This design was run with a modified .lib file in place of the original IHP SG13G2 PDK's. Gate delays, capacitances and power were changed (see the excerpt below), so these are not the results of the original IHP SG13G2. The PDK's .lef, .gds and wire RC files are unchanged.

--- config.mk ---
export PLATFORM = ihp-sg13g2
export DESIGN_NAME = dr_chain
export DESIGN_NICKNAME = d
export VERILOG_FILES = /design/src/rtl/jtag_pkg.sv /design/src/rtl/dr_chain.sv
export SDC_FILE = /design/constraint.sdc
export NUM_CORES = 1
export LEC_CHECK = 0
export ABC_AREA = 0
export ABC_CLOCK_PERIOD_IN_PS = 1290
export BUFFER_PORTS_ARGS = -buffer_cell sg13g2_buf_2
export CORE_MARGIN = 18
export CORE_UTILIZATION = 35
export CTS_BUF_LIST = sg13g2_buf_8
export DETAILED_ROUTE_END_ITERATION = 10
export GPL_TIMING_DRIVEN = 0
export LIB_FILES = /design/modified/sg13g2_stdcell_typ_1p20V_25C.lib
export SLEW_MARGIN = 20
export SYNTH_ARGS = -nofsm -noshare
export SYNTH_HDL_FRONTEND = slang
export SYNTH_SLANG_ARGS = --single-unit
--- constraint.sdc ---
create_clock -name CLK -period 1.29 [get_ports CLK]
set_input_delay 0.0645 -clock CLK [delete_from_list [all_inputs] [get_ports CLK]]
set_output_delay 0.0645 -clock CLK [all_outputs]
set_load 0.005 [all_outputs]
--- src/rtl/jtag_pkg.sv ---
// Shared JTAG chain constants.
// Holds the capture-mode selectors used by data-register chains together with
// default geometry values for a standard DR chain.
package jtag_pkg;

    // Capture-mode selectors for dr_chain CAPTURE_MODE
    localparam int unsigned CAPTURE_CONST = 0;
    localparam int unsigned CAPTURE_PDI   = 1;

    // Default data-register geometry
    localparam int unsigned DR_DEFAULT_WIDTH = 8;
    localparam logic [7:0]  DR_DEFAULT_VALUE = 8'hA5;

    // Instruction register defaults shared by chains in the same TAP
    localparam int unsigned IR_WIDTH   = 4;
    localparam logic [3:0]  IR_BYPASS  = 4'hF;
    localparam logic [3:0]  IR_IDCODE  = 4'h1;

endpackage

--- src/rtl/dr_chain.sv ---
// JTAG-style data-register chain with a shadow update register.
//
// A WIDTH-bit shift register is parallel-loaded on capture (constant VALUE or
// PDI), shifted toward bit 0 with SI entering at the top, and copied into the
// PDO shadow register on update. With STRICT_UPDATE set, an update is only
// accepted when exactly WIDTH shifts have happened since the last capture (or
// reset); otherwise it is refused and UPDATE_REJ pulses.
//
// Ports:
//   CLK         clock, all state on rising edge
//   RST         synchronous active-high reset
//   SEL_CHAIN   chain select; capture/shift/update ignored when low
//   CAPTURE_DR  parallel-load the chain (highest priority)
//   SHIFT_DR    shift the chain one bit toward bit 0
//   UPDATE_DR   copy the chain to PDO (lowest priority)
//   SI          serial input into bit WIDTH-1
//   PDI         parallel capture data (CAPTURE_MODE = CAPTURE_PDI)
//   SO          serial output, chain bit 0
//   PDO         shadow register contents
//   UPDATE_STB  one-cycle pulse after an accepted update
//   UPDATE_REJ  one-cycle pulse after a refused update
//   SHIFT_CNT   shifts since last capture, saturating at WIDTH+1
module dr_chain
    import jtag_pkg::*;
#(
    parameter int unsigned      WIDTH         = DR_DEFAULT_WIDTH,
    parameter logic [WIDTH-1:0] VALUE         = DR_DEFAULT_VALUE,
    parameter int unsigned      CAPTURE_MODE  = CAPTURE_CONST,
    parameter logic [WIDTH-1:0] UPDATE_VALUE  = '0,
    parameter bit               STRICT_UPDATE = 1'b1,
    localparam int unsigned     CW            = $clog2(WIDTH + 2)
) (
    input  logic             CLK,
    input  logic             RST,
    input  logic             SEL_CHAIN,
    input  logic             CAPTURE_DR,
    input  logic             SHIFT_DR,
    input  logic             UPDATE_DR,
    input  logic             SI,
    input  logic [WIDTH-1:0] PDI,
    output logic             SO,
    output logic [WIDTH-1:0] PDO,
    output logic             UPDATE_STB,
    output logic             UPDATE_REJ,
    output logic [CW-1:0]    SHIFT_CNT
);

    localparam logic [CW-1:0] CntFull = CW'(WIDTH);
    localparam logic [CW-1:0] CntSat  = CW'(WIDTH + 1);

    logic [WIDTH-1:0] chain_q, chain_d;
    logic [WIDTH-1:0] pdo_q, pdo_d;
    logic [CW-1:0]    cnt_q, cnt_d;
    logic             stb_q, stb_d;
    logic             rej_q, rej_d;
    logic             upd_ok;

    assign upd_ok = !STRICT_UPDATE || (cnt_q == CntFull);

    always_comb begin
        chain_d = chain_q;
        pdo_d   = pdo_q;
        cnt_d   = cnt_q;
        stb_d   = 1'b0;
        rej_d   = 1'b0;
        if (SEL_CHAIN) begin
            if (CAPTURE_DR) begin
                chain_d = (CAPTURE_MODE == CAPTURE_PDI) ? PDI : VALUE;
                cnt_d   = '0;
            end else if (SHIFT_DR) begin
                chain_d = {SI, chain_q[WIDTH-1:1]};
                // Saturate one past WIDTH so over-shifting stays visible
                if (cnt_q != CntSat) begin
                    cnt_d = cnt_q + 1'b1;
                end
            end else if (UPDATE_DR) begin
                if (upd_ok) begin
                    pdo_d = chain_q;
                    stb_d = 1'b1;
                end else begin
                    rej_d = 1'b1;
                end
            end
        end
    end

    always_ff @(posedge CLK) begin
        if (RST) begin
            chain_q <= VALUE;
            pdo_q   <= UPDATE_VALUE;
            cnt_q   <= '0;
            stb_q   <= 1'b0;
            rej_q   <= 1'b0;
        end else begin
            chain_q <= chain_d;
            pdo_q   <= pdo_d;
            cnt_q   <= cnt_d;
            stb_q   <= stb_d;
            rej_q   <= rej_d;
        end
    end

    assign SO         = chain_q[0];
    assign PDO        = pdo_q;
    assign UPDATE_STB = stb_q;
    assign UPDATE_REJ = rej_q;
    assign SHIFT_CNT  = cnt_q;

endmodule

--- ihp-sg13g2_excerpts/config.mk ---
# From ihp-sg13g2/config.mk (excerpt)
# A value set with ?= is a default, which the design's own settings replace.
export DONT_USE_CELLS += \
sg13g2_lgcp_1 \
sg13g2_sighold \
sg13g2_slgcp_1 \
sg13g2_dfrbp_2
export IO_PLACER_V ?= Metal2
export IO_PLACER_H ?= Metal3
export MIN_ROUTING_LAYER    ?= Metal2
export MAX_ROUTING_LAYER    ?= Metal5
--- ihp-sg13g2_excerpts/tech.lef ---
# From ihp-sg13g2/lef/sg13g2_tech.lef (excerpt)
LAYER Metal1
  TYPE ROUTING ;
  DIRECTION HORIZONTAL ;
  PITCH 0.42 ;
  WIDTH 0.16 ;
END Metal1
LAYER Metal2
  TYPE ROUTING ;
  DIRECTION VERTICAL ;
  PITCH 0.48 ;
  WIDTH 0.20 ;
END Metal2
LAYER Metal3
  TYPE ROUTING ;
  DIRECTION HORIZONTAL ;
  PITCH 0.42 ;
  WIDTH 0.20 ;
END Metal3
LAYER Metal4
  TYPE ROUTING ;
  DIRECTION VERTICAL ;
  PITCH 0.48 ;
  WIDTH 0.20 ;
END Metal4
LAYER Metal5
  TYPE ROUTING ;
  DIRECTION HORIZONTAL ;
  PITCH 0.42 ;
  WIDTH 0.20 ;
END Metal5
# From ihp-sg13g2/lef/sg13g2_stdcell.lef (excerpt)
SITE CoreSite
  CLASS CORE ;
  SIZE 0.48 BY 3.78 ;
END CoreSite
--- ihp-sg13g2_excerpts/setRC.tcl ---
# From ihp-sg13g2/setRC.tcl (excerpt)
# Resistance in kohm and capacitance in pF, per um of wire. Final timing uses extracted values instead.
set_layer_rc -layer Metal2 -resistance 2.53519E-03 -capacitance 1.69121E-04
set_layer_rc -layer Metal3 -resistance 1.54329E-03 -capacitance 1.82832E-04
set_layer_rc -layer Metal4 -resistance 6.31424E-04 -capacitance 1.66454E-04
set_layer_rc -layer Metal5 -resistance 6.84051E-04 -capacitance 8.57431E-05
set_wire_rc -signal -resistance 2.07259E-03 -capacitance 1.73072E-04
set_wire_rc -clock -resistance 2.48603E-03 -capacitance 1.44812E-04
--- ihp-sg13g2_excerpts/modified/cells.lib ---
/* modified .lib (not the original values) */
/* An excerpt, not the whole library; the values are the modified ones that the flow read. Cells:
   for some kinds of gate, the type with the most instances after synthesis (run 1). Some cells of
   the worst setup path after synthesis (run 1) are included. Delay tables are given for some arcs
   of that path, cut to the rows and columns near its slews and loads. Of an arc's conditions, only
   those that set its delay on the path are kept. Further tables are examples, with their first few
   index points only. Other cells, attributes and tables are omitted. */
/* /design/modified/sg13g2_stdcell_typ_1p20V_25C.lib (modified) */
library (sg13g2_stdcell_typ_1p20V_25C) {
  delay_model : table_lookup;
  capacitive_load_unit (1,pf);
  leakage_power_unit : "1pW";
  time_unit : "1ns";
  voltage_unit : "1V";
  nom_voltage : 1.2;
  power_lut_template (POWER_7x7ds1) {
    variable_1 : input_transition_time;
    variable_2 : total_output_net_capacitance;
  }
  lu_table_template (TIMING_DELAY_7x7ds1) {
    variable_1 : input_net_transition;
    variable_2 : total_output_net_capacitance;
  }
  power_lut_template (passive_POWER_7x1ds1) {
    variable_1 : input_transition_time;
  }
  cell (sg13g2_a21oi_1) {
    area : 9.072;
    cell_leakage_power : 140.807;
    pin (Y) {
      direction : "output";
      function : "!((A1*A2)+B1)";
      max_capacitance : 0.3;
      timing () {
        related_pin : "A1";
        timing_sense : negative_unate;
        timing_type : combinational;
        cell_rise (TIMING_DELAY_7x7ds1) {
          index_1 ("0.0186, 0.0966, 0.174");
          index_2 ("0.001, 0.0234");
          values ( \
            "0.0304916, 0.116157", \
            "0.0472211, 0.137255", \
            "0.0563788, 0.154994" \
          );
        }
      }
    }
    pin (A1) {
      direction : "input";
      capacitance : 0.00319476;
    }
    pin (A2) {
      direction : "input";
      capacitance : 0.00323246;
    }
    pin (B1) {
      direction : "input";
      capacitance : 0.00305099;
    }
  }
  cell (sg13g2_and2_1) {
    area : 9.072;
    cell_leakage_power : 206.415;
    pin (X) {
      direction : "output";
      function : "(A*B)";
      max_capacitance : 0.3;
      timing () {
        related_pin : "A";
        timing_sense : positive_unate;
        timing_type : combinational;
        cell_rise (TIMING_DELAY_7x7ds1) {
          index_1 ("0.0186, 0.0966, 0.174");
          index_2 ("0.001, 0.0234");
          values ( \
            "0.0669605, 0.136433", \
            "0.0994721, 0.169927", \
            "0.120807, 0.192097" \
          );
        }
      }
    }
    pin (A) {
      direction : "input";
      capacitance : 0.00272054;
    }
    pin (B) {
      direction : "input";
      capacitance : 0.00271365;
    }
  }
  cell (sg13g2_buf_1) {
    area : 7.2576;
    cell_leakage_power : 129.071;
    pin (X) {
      direction : "output";
      function : "A";
      max_capacitance : 0.3;
    }
    pin (A) {
      direction : "input";
      capacitance : 0.00255763;
    }
  }
  cell (sg13g2_buf_8) {
    area : 23.5872;
    pin (X) {
      direction : "output";
      function : "A";
      max_capacitance : 2.4;
      timing () {
        related_pin : "A";
        timing_sense : positive_unate;
        timing_type : combinational;
        cell_rise (TIMING_DELAY_7x7ds1) {
          index_1 ("0.0966, 0.174");
          index_2 ("0.001, 0.1872");
          values ( \
            "0.0833739, 0.149249", \
            "0.105266, 0.172888" \
          );
        }
      }
    }
    pin (A) {
      direction : "input";
      capacitance : 0.00967933;
    }
  }
  cell (sg13g2_dfrbpq_1) {
    area : 48.9888;
    cell_leakage_power : 469.675;
    pin (Q) {
      direction : "output";
      function : "IQ";
      max_capacitance : 0.3;
      timing () {
        related_pin : "CLK";
        timing_sense : non_unate;
        timing_type : rising_edge;
        cell_fall (TIMING_DELAY_7x7ds1) {
          index_1 ("0.0186, 0.0966");
          index_2 ("0.001, 0.0234");
          values ( \
            "0.152742, 0.207027", \
            "0.189975, 0.244384" \
          );
        }
      }
    }
    pin (CLK) {
      direction : "input";
      capacitance : 0.00318513;
      internal_power () {
        rise_power (passive_POWER_7x1ds1) {
          index_1 ("0.0186, 0.0966, 0.174");
          values ( \
            "0.00839557, 0.00810198, 0.00812204" \
          );
        }
      }
    }
    pin (D) {
      direction : "input";
      capacitance : 0.00163256;
    }
    pin (RESET_B) {
      direction : "input";
      capacitance : 0.00584966;
    }
    ff (IQ,IQN) {
      clear : "RESET_B'";
      clocked_on : "CLK";
      next_state : "D";
    }
  }
  cell (sg13g2_inv_1) {
    area : 5.4432;
    cell_leakage_power : 108.366;
    pin (Y) {
      direction : "output";
      function : "!(A)";
      max_capacitance : 0.3;
      timing () {
        related_pin : "A";
        timing_sense : negative_unate;
        timing_type : combinational;
        cell_rise (TIMING_DELAY_7x7ds1) {
          index_1 ("0.0186, 0.0966");
          index_2 ("0.001, 0.0234, 0.039");
          values ( \
            "0.0178913, 0.0738603, 0.111479", \
            "0.0346551, 0.11082, 0.149938" \
          );
        }
      }
    }
    pin (A) {
      direction : "input";
      capacitance : 0.00243733;
    }
  }
  cell (sg13g2_mux2_1) {
    area : 18.144;
    cell_leakage_power : 391.679;
    pin (X) {
      direction : "output";
      function : "(!S*A0)+(S*A1)";
      max_capacitance : 0.3;
      timing () {
        related_pin : "S";
        timing_sense : negative_unate;
        timing_type : combinational;
        when : "(A0 * !A1)";
        cell_fall (TIMING_DELAY_7x7ds1) {
          index_1 ("0.0186, 0.0966");
          index_2 ("0.001, 0.0234");
          values ( \
            "0.0859363, 0.126904", \
            "0.106635, 0.147558" \
          );
        }
      }
      internal_power () {
        related_pin : "S";
        rise_power (POWER_7x7ds1) {
          index_1 ("0.0186, 0.0966, 0.174");
          index_2 ("0.001, 0.0234");
          values ( \
            "0.0108921, 0.0113488", \
            "0.0107825, 0.0112161", \
            "0.0107451, 0.0110937" \
          );
        }
      }
    }
    pin (A0) {
      direction : "input";
      capacitance : 0.00241908;
    }
    pin (A1) {
      direction : "input";
      capacitance : 0.00250961;
    }
    pin (S) {
      direction : "input";
      capacitance : 0.00439377;
    }
  }
  cell (sg13g2_nand2_1) {
    area : 7.2576;
    cell_leakage_power : 101.557;
    pin (Y) {
      direction : "output";
      function : "!(A*B)";
      max_capacitance : 0.3;
    }
    pin (A) {
      direction : "input";
      capacitance : 0.00242418;
    }
    pin (B) {
      direction : "input";
      capacitance : 0.00250162;
    }
  }
  cell (sg13g2_nand2b_1) {
    area : 9.072;
    pin (Y) {
      direction : "output";
      function : "!(!A_N*B)";
      max_capacitance : 0.3;
      timing () {
        related_pin : "A_N";
        timing_sense : positive_unate;
        timing_type : combinational;
        cell_fall (TIMING_DELAY_7x7ds1) {
          index_1 ("0.0186, 0.0966, 0.174");
          index_2 ("0.001, 0.0234");
          values ( \
            "0.0626503, 0.158686", \
            "0.0948581, 0.191487", \
            "0.11484, 0.211766" \
          );
        }
      }
    }
    pin (A_N) {
      direction : "input";
      capacitance : 0.00188343;
    }
    pin (B) {
      direction : "input";
      capacitance : 0.00254131;
    }
  }
  cell (sg13g2_nor2b_1) {
    area : 9.072;
    cell_leakage_power : 151.099;
    pin (Y) {
      direction : "output";
      function : "!(A+!B_N)";
      max_capacitance : 0.3;
      internal_power () {
        related_pin : "B_N";
        rise_power (POWER_7x7ds1) {
          index_1 ("0.0186, 0.0966");
          index_2 ("0.001, 0.0234");
          values ( \
            "0.00419121, 0.00435187", \
            "0.0040955, 0.00430116" \
          );
        }
      }
    }
    pin (A) {
      direction : "input";
      capacitance : 0.00219261;
    }
    pin (B_N) {
      direction : "input";
      capacitance : 0.00169945;
    }
  }
  cell (sg13g2_nor4_2) {
    area : 21.7728;
    pin (Y) {
      direction : "output";
      function : "!(A+B+C+D)";
      max_capacitance : 0.6;
      timing () {
        related_pin : "A";
        timing_sense : negative_unate;
        timing_type : combinational;
        cell_rise (TIMING_DELAY_7x7ds1) {
          index_1 ("0.0186, 0.0966");
          index_2 ("0.001, 0.0468");
          values ( \
            "0.0778428, 0.27028", \
            "0.095662, 0.288484" \
          );
        }
      }
    }
    pin (A) {
      direction : "input";
      capacitance : 0.00431916;
    }
    pin (B) {
      direction : "input";
      capacitance : 0.00428787;
    }
    pin (C) {
      direction : "input";
      capacitance : 0.00425404;
    }
    pin (D) {
      direction : "input";
      capacitance : 0.00415048;
    }
  }
  cell (sg13g2_o21ai_1) {
    area : 9.072;
    cell_leakage_power : 214.022;
    pin (Y) {
      direction : "output";
      function : "!((A1+A2)*B1)";
      max_capacitance : 0.3;
      timing () {
        related_pin : "A1";
        timing_sense : negative_unate;
        timing_type : combinational;
        cell_rise (TIMING_DELAY_7x7ds1) {
          index_1 ("0.0186, 0.0966, 0.174");
          index_2 ("0.001, 0.0234");
          values ( \
            "0.0421101, 0.140885", \
            "0.0600694, 0.1613", \
            "0.0717469, 0.178772" \
          );
        }
      }
    }
    pin (A1) {
      direction : "input";
      capacitance : 0.00276467;
    }
    pin (A2) {
      direction : "input";
      capacitance : 0.00273929;
    }
    pin (B1) {
      direction : "input";
      capacitance : 0.0026319;
    }
  }
  cell (sg13g2_or2_1) {
    area : 9.072;
    cell_leakage_power : 105.703;
    pin (X) {
      direction : "output";
      function : "(A+B)";
      max_capacitance : 0.3;
      timing () {
        related_pin : "A";
        timing_sense : positive_unate;
        timing_type : combinational;
        cell_rise (TIMING_DELAY_7x7ds1) {
          index_1 ("0.0186, 0.0966, 0.174");
          index_2 ("0.001, 0.0234");
          values ( \
            "0.0445297, 0.0966494", \
            "0.073889, 0.126422", \
            "0.0928226, 0.146043" \
          );
        }
      }
    }
    pin (A) {
      direction : "input";
      capacitance : 0.00195031;
    }
    pin (B) {
      direction : "input";
      capacitance : 0.00181472;
    }
  }
  cell (sg13g2_tiehi) {
    area : 7.2576;
    cell_leakage_power : 69.0987;
    pin (L_HI) {
      direction : "output";
      function : "1";
    }
  }
}
Results with the modified .lib:
# == Cells and area after synthesis (run 1), for the excerpt's cell types ==
# synth_cells_by_type
cell,count,total_area_um2
dfrbpq_1,22,1077.8
nor2b_1,15,136.1
a21oi_1,10,90.7
mux2_1,8,145.2
inv_1,8,43.5
o21ai_1,6,54.4
nand2_1,6,43.5
or2_1,5,45.4
and2_1,3,27.2
buf_1,3,21.8
nand2b_1,2,18.1
buf_8,1,23.6
nor4_2,1,21.8
tiehi,1,7.3
other types (12),23,232.2
total,114,1988.5

# == Cell delays on the worst setup path before layout (run 1) ==
# OpenSTA, ideal clock, no wires.
# synth_launch
path_kind,reg2reg
launch_clock_arrival_ns,0.0000
# synth_arcs
cell,pins,edges,input_transition_ns,fanout,output_load_pF,arc_delay_ns
dfrbpq_1,CLK to Q,rise to fall,0.0000,6,0.0158,0.1797
nand2b_1,A_N to Y,fall to fall,0.0563,3,0.0089,0.1123
nor4_2,A to Y,fall to rise,0.0697,1,0.0098,0.1267
buf_8,A to X,rise to rise,0.1023,8,0.0355,0.0972
mux2_1,S to X,rise to fall,0.0308,1,0.0016,0.0904
# synth_capture
t_arrival_ns,0.6062
t_required_ns,1.1736
path_slack_ns,0.5674

Results with the modified .lib:
==> flow_summary.yaml, run 1 <==
floorplanning:
  ioPinCount: 30
  die_w_um: 111
  core_sq_um: 5380
  dieArea_sq_um: 12400
  tapCellCount: 0
  die_h_um: 111
  initial_core_util_pct: 37.0
  fp-row-count: 19
synth:
  synth.area.top_cells: "dfrbpq_1 54%, mux2_1 7.3%, nor2b_1 6.8%, a21oi_1 4.6%, nor2_1 2.9%"
  synth_top_area_cell: "dfrbpq_1"
  synthSimpleGateAreaFrac_pct: 25.2
  synth_cells: 114
  synth_xor_area_share_pct: 0
  synth.cells.most_frequent: "22 x dfrbpq_1, 15 x nor2b_1, 10 x a21oi_1"
  synth.top_cell.area_share_pct: 54.2
  ys_dominant_reg_cell: "dfrbpq_1"
  yosysMostFrequentCell: "dfrbpq_1"
  syn_area_sq_um: 1990
  synth_compound_area_share_pct: 8.48
  synthMuxAreaShare_pct: 7.30
  synth_comb_area_leader: "simple AND/OR/NAND/NOR gates"
  ys_ff_latch: 22
  syn_avg_cell_area_sq_um: 17.4
  synth.distinct_cells: 26
  yosysSeqAreaShare_pct: 54.2
  ys_warn_count: 1
final_layout:
  num_antenna_cells: 0
  register_area_sq_um: 1080
  nets: 181
  drive_gt1_share_pct: 18.7
  multiInputGateArea_sq_um: 815
  utilization_pct: 46.2
  fillers: 320
  final_cells: 166
  syn_to_final_growth_pct: 24.8
sta:
  clock_skew_ps: 1.67
  fin_tns_setup_ps: 0
  fanout_violations: 0
  final_max_slew_viol_count: 0
  slew_headroom_pct: 90.5
  rsz0062_at_grt: "false"
  finalHoldViolCount: 0
  fmax_mhz: 1270
  period_needed_ps: 789
  setup_ws_ps: 501
  tightest_slew_ps: 239
  finalHoldWorstSlack_ps: 98.4
  setup_viol: 0
  period_share_pct: 61.2
global_route:
  track_usage_pct: 4.10
  first_global_vias: 874
  grt.overflow.total: 0
  grt_pass1_wl_mm: 5.44
  antenna_found_initial: 0
  grt_max_degree: 9
place:
  place_hpwl_mm: 2.60
  port_buffers: 21
  post-place-ws_ps: 497
  place_inst: 159
  gp_congestion: 0.527
cts:
  cts_tree: "done"
  hold_buffers: 0
  cts_setup_buffers: 0
  root_buffer: "buf_8"
  path_clk_slew_ps: 30
  post_cts_resized: 0
  clock_path_buffers: 2
  clk_latency_ps: 130
  cts_inserted_buffers: 5
  clock-sinks: 22
  cts_max_level: 2
routing:
  wl_metal2_mm: 1.80
  wl_per_cell_um: 20.6
  antenna_left: 0
  num_vias: 874
  remaining_drc_errors: 0
  drt_iter0_markers: 20
  dr.pass1.iters: 4
  via_per_inst: 5.27
  wl_metal4_um: 46
  wl_metal3_mm: 1.56
  drt_wl_total_mm: 3.42
power_and_ir_drop:
  max-vdd-ir-drop_mv: 4.18
  p_leak_nw: 228
  cellPowerDensity_nw_per_um2: 536
status:
  status: "finished clean"
hold_path:
  hold_path_depth: 2
  min_to: "SHIFT_CNT[0]"
  hold_path.class: "input port to register"
  hold_path.startpoint: "SEL_CHAIN"
critical_path:
  worstReg2RegStart: "SHIFT_CNT[2]"
  path_class: "register to register"
  worstPathArrival_ps: 800
  cp.required_ps: 1310
  cp-start-kind: "register"
  ff2ff_setup_slack_ps: 500
  r2r_end: "PDO[4]"
  crit_path_end_kind: "register"
  r2r_cells: 4
  crit_fanout: 8
flow_run:
  cap_violations: 0
## stage by stage
step | cell area (sq um) | total power [W]
final | 2480 | 0.00133
after detailed placement | 2350 | 0.000776
after global routing | 2480 | 0.00138
after global placement | 2330 | 0.000770
after CTS | 2480 | 0.00134
after floorplan | 2140 | 0.000746
## state kept, by name, indices dropped and copies added, names as in the netlist
| name | count |
|---|---|
| PDO | 8 |
| UPDATE_REJ | 1 |
| UPDATE_STB | 1 |
| chain_q | 8 |
| SHIFT_CNT | 4 |
## layer usage
layer   global-route usage [%]  vias up  part of all wire (%)
Metal5                       0        -                     0
Metal4                       0        0                   1.3
Metal3                    6.31       16                    46
Metal2                    10.6      379                    53
Metal1                       -      479                     -
## placed cells by master (no fill, tap or decap), types with 8 or more instances in the layout
cell      Yosys  routed
nor2b_1      15      15
inv_1         8      10
buf_2         0      21
mux2_1        8       8
a21oi_1      10      10
dfrbpq_1     22      22
nor2_1        8       8
tiehi         1      22
## critical path, stage by stage (launching register included)
cell	delay, ps
dfrbpq_1	210
nand2b_1	130
nor4_2	130
buf_8	100
mux2_1	90
## how the worst max path moves through the flow
stage	to	startpoint	cells past startpoint	slack [ps]
global route	PDO[2]	SHIFT_CNT[2]	4	450
CTS	PDO[3]	SHIFT_CNT[2]	4	490
global placement	PDO[5]	SHIFT_CNT[2]	4	510
detailed placement	PDO[3]	SHIFT_CNT[2]	4	500
finish	PDO[4]	SHIFT_CNT[2]	4	500
floorplan	PDO[1]	SHIFT_CNT[2]	4	570
## cell type report
| type | instances | area share (%) |
|---|---|---|
| clock buffers | 5 | 4.75 |
| multi-input cells | 79 | 32.8 |
| clock inverters | 2 | 0.439 |
| flip-flops and latches | 22 | 43.4 |
| plain buffers | 4 | 1.83 |
| repair buffers | 24 | 8.55 |
| tie cells | 22 | 6.43 |
| inverters | 8 | 1.75 |
## report_power, final
group / switching (W) / internal (W)
sequential: 0.00000438 / 0.000701
combinational: 0.0000399 / 0.0000254
clock: 0.000190 / 0.000371
## kinds of logic after synthesis
| group | Yosys count |
|---|---|
| AO/OA/AOI/OAI | 18 |
| multiplexers | 8 |
| buffers and inverters | 12 |
| flip-flops | 22 |
| other | 1 |
| AND/OR/NAND/NOR | 53 |
(Power assumes the default switching activity.)
==> inputs of run 2 (changes only) <==
ABC_CLOCK_PERIOD_IN_PS = 800   (was 1290)
clock period = 0.8 ns   (was 1.29 ns; I/O delays follow)
Results with the modified .lib:
==> run 2 against run 1 <==
  * Register-to-register slack lost 450 ps
  * Final cell count grew 1.2%
  * First-iteration DRC count grew 65%
  * Sequential share of layout area shrank 0.088 points
  * Largest cell class unchanged
  * Routed wire length grew 1.1%
  * Count of clock-buffer cells in the layout is the same
  * Fmax grew 5.8%
==> flow_summary.yaml, run 2 (same netlist as run 1, synthesis figures left out) <==
global_route:
  antenna_found_initial: 0
  use_metal2_pct: 10.7
  grt.overflow.total: 0
  use_metal4_pct: 0
  grt_pass1_wl_mm: 5.47
  first_global_vias: 879
  grt_use_metal3_pct: 6.31
  track_usage_pct: 4.11
  grt_max_degree: 9
  grt.busiest_layer: "Metal2"
cts:
  clock_path_buffers: 2
  clock-sinks: 22
  cts_tree: "done"
  cts_max_level: 2
  path_clk_slew_ps: 30
  hold_buffers: 0
  root_buffer: "buf_8"
  cts_inserted_buffers: 5
  clk_latency_ps: 130
final_layout:
  final_cells: 168
  num_antenna_cells: 0
  fillers: 318
  nets: 183
  syn_to_final_growth_pct: 25.9
  drive_gt1_share_pct: 20.8
  layout_commonest_cell: "tiehi"
  mostFrequentLayoutCells: "22 x tiehi, 21 x buf_2, 18 x dfrbpq_1"
place:
  place_hpwl_mm: 2.60
  gp_congestion: 0.527
  port_buffers: 21
  place_inst: 159
critical_path:
  crit_fanout: 8
  path_class: "register to register"
  cpPeakStageDelay_ps: 210
  cp.required_ps: 820
  worstPathArrival_ps: 760
  cp-start-kind: "register"
  crit_path_end_kind: "register"
  crit_path_top_delay_cell: "dfrbpq_2"
  worst-path-buf-inv: 1
  crit_family: "simple AND/OR/NAND/NOR gates"
  cp_cell_sequence: "or2_1, nor4_2, buf_8, mux2_1"
routing:
  drt_iter0_markers: 33
  num_vias: 882
  wl_per_cell_um: 20.5
  antenna_left: 0
  dr.pass1.iters: 4
  remaining_drc_errors: 0
  drt_wl_total_mm: 3.45
  via_per_inst: 5.25
sta:
  period_needed_ps: 746
  tightest_slew_ps: 238
  period_share_pct: 93.3
  fmax_mhz: 1340
  slew_headroom_pct: 90.5
  fin_tns_setup_ps: 0
  finalHoldViolCount: 0
  rsz0062_at_grt: "false"
  clock_skew_ps: 1.69
  fanout_violations: 0
  setup_viol: 0
  final_max_slew_viol_count: 0
floorplanning:
  ioPinCount: 30
  die_h_um: 111
  initial_core_util_pct: 37.0
  core_sq_um: 5380
  die_w_um: 111
  tapCellCount: 0
  dieArea_sq_um: 12400
  fp-row-count: 19
flow_run:
  cap_violations: 0
status:
  status: "finished clean"
power_and_ir_drop:
  max-vdd-ir-drop_mv: 6.69
  p_leak_nw: 227
  cellPowerDensity_nw_per_um2: 857
hold_path:
  hold_path.class: "input port to register"
[run 2: cell types whose count changed in the layout (fill, tap and decap cells not counted), sizes merged]
| cell | change |
|---|---|
| buf | +2 |
[run 2: layout make-up]
class | count | area, sq um | share of cell area, %
buffer | 4 | 45.4 | 1.81
sequential | 22 | 1090 | 43.3
timing repair buffer | 26 | 227 | 9.06
multi-input combinational | 79 | 815 | 32.5
clock inverter | 2 | 10.9 | 0.435
clock buffer | 5 | 118 | 4.71
inverter | 8 | 43.5 | 1.74
tie | 22 | 160 | 6.38
[run 2: repair_timing]
action,in CTS,in global routing
gates resized for setup,0,4
endpoints found under the setup margin,1,8
setup buffers,1,1
[run 2: power breakdown]
part	switching (W)	total (W)	internal (W)
clock	0.000304	0.000902	0.000598
combinational	0.0000645	0.000105	0.0000410
sequential	0.00000706	0.00114	0.00113
[run 2: through the flow]
stage                     util [%]  worst slack, ps  power (W)  hold slack [ps]  cell area [sq um]
after floorplan                  -             77.4    0.00120             97.9               2140
after global placement        43.4             24.6    0.00124              199               2330
after detailed placement      43.8             6.59    0.00125              209               2350
after CTS                     46.3             13.6    0.00216             71.3               2490
after global routing          46.6             9.50    0.00223             80.1               2500
final                         46.6             54.0    0.00215             74.0               2500
[run 2: routing by layer]
metal / part of all wire [%] / routed length (um) / vias up
Metal1: - / - / 483
Metal4: 1.7 / 59 / 0
Metal5: 0 / 0 / -
Metal2: 53 / 1820 / 380
Metal3: 46 / 1570 / 19
[run 2: path summary, 6_finish.rpt]
path / slack [ps] / cells after the start / startpoint / to
max reg2reg: 50 / 4 / SHIFT_CNT[0] / PDO[4]
min reg2reg: 270 / 2 / chain_q[4] / chain_q[4]
max: 50 / 4 / SHIFT_CNT[0] / PDO[4]
min: 70 / 2 / SEL_CHAIN / SHIFT_CNT[0]
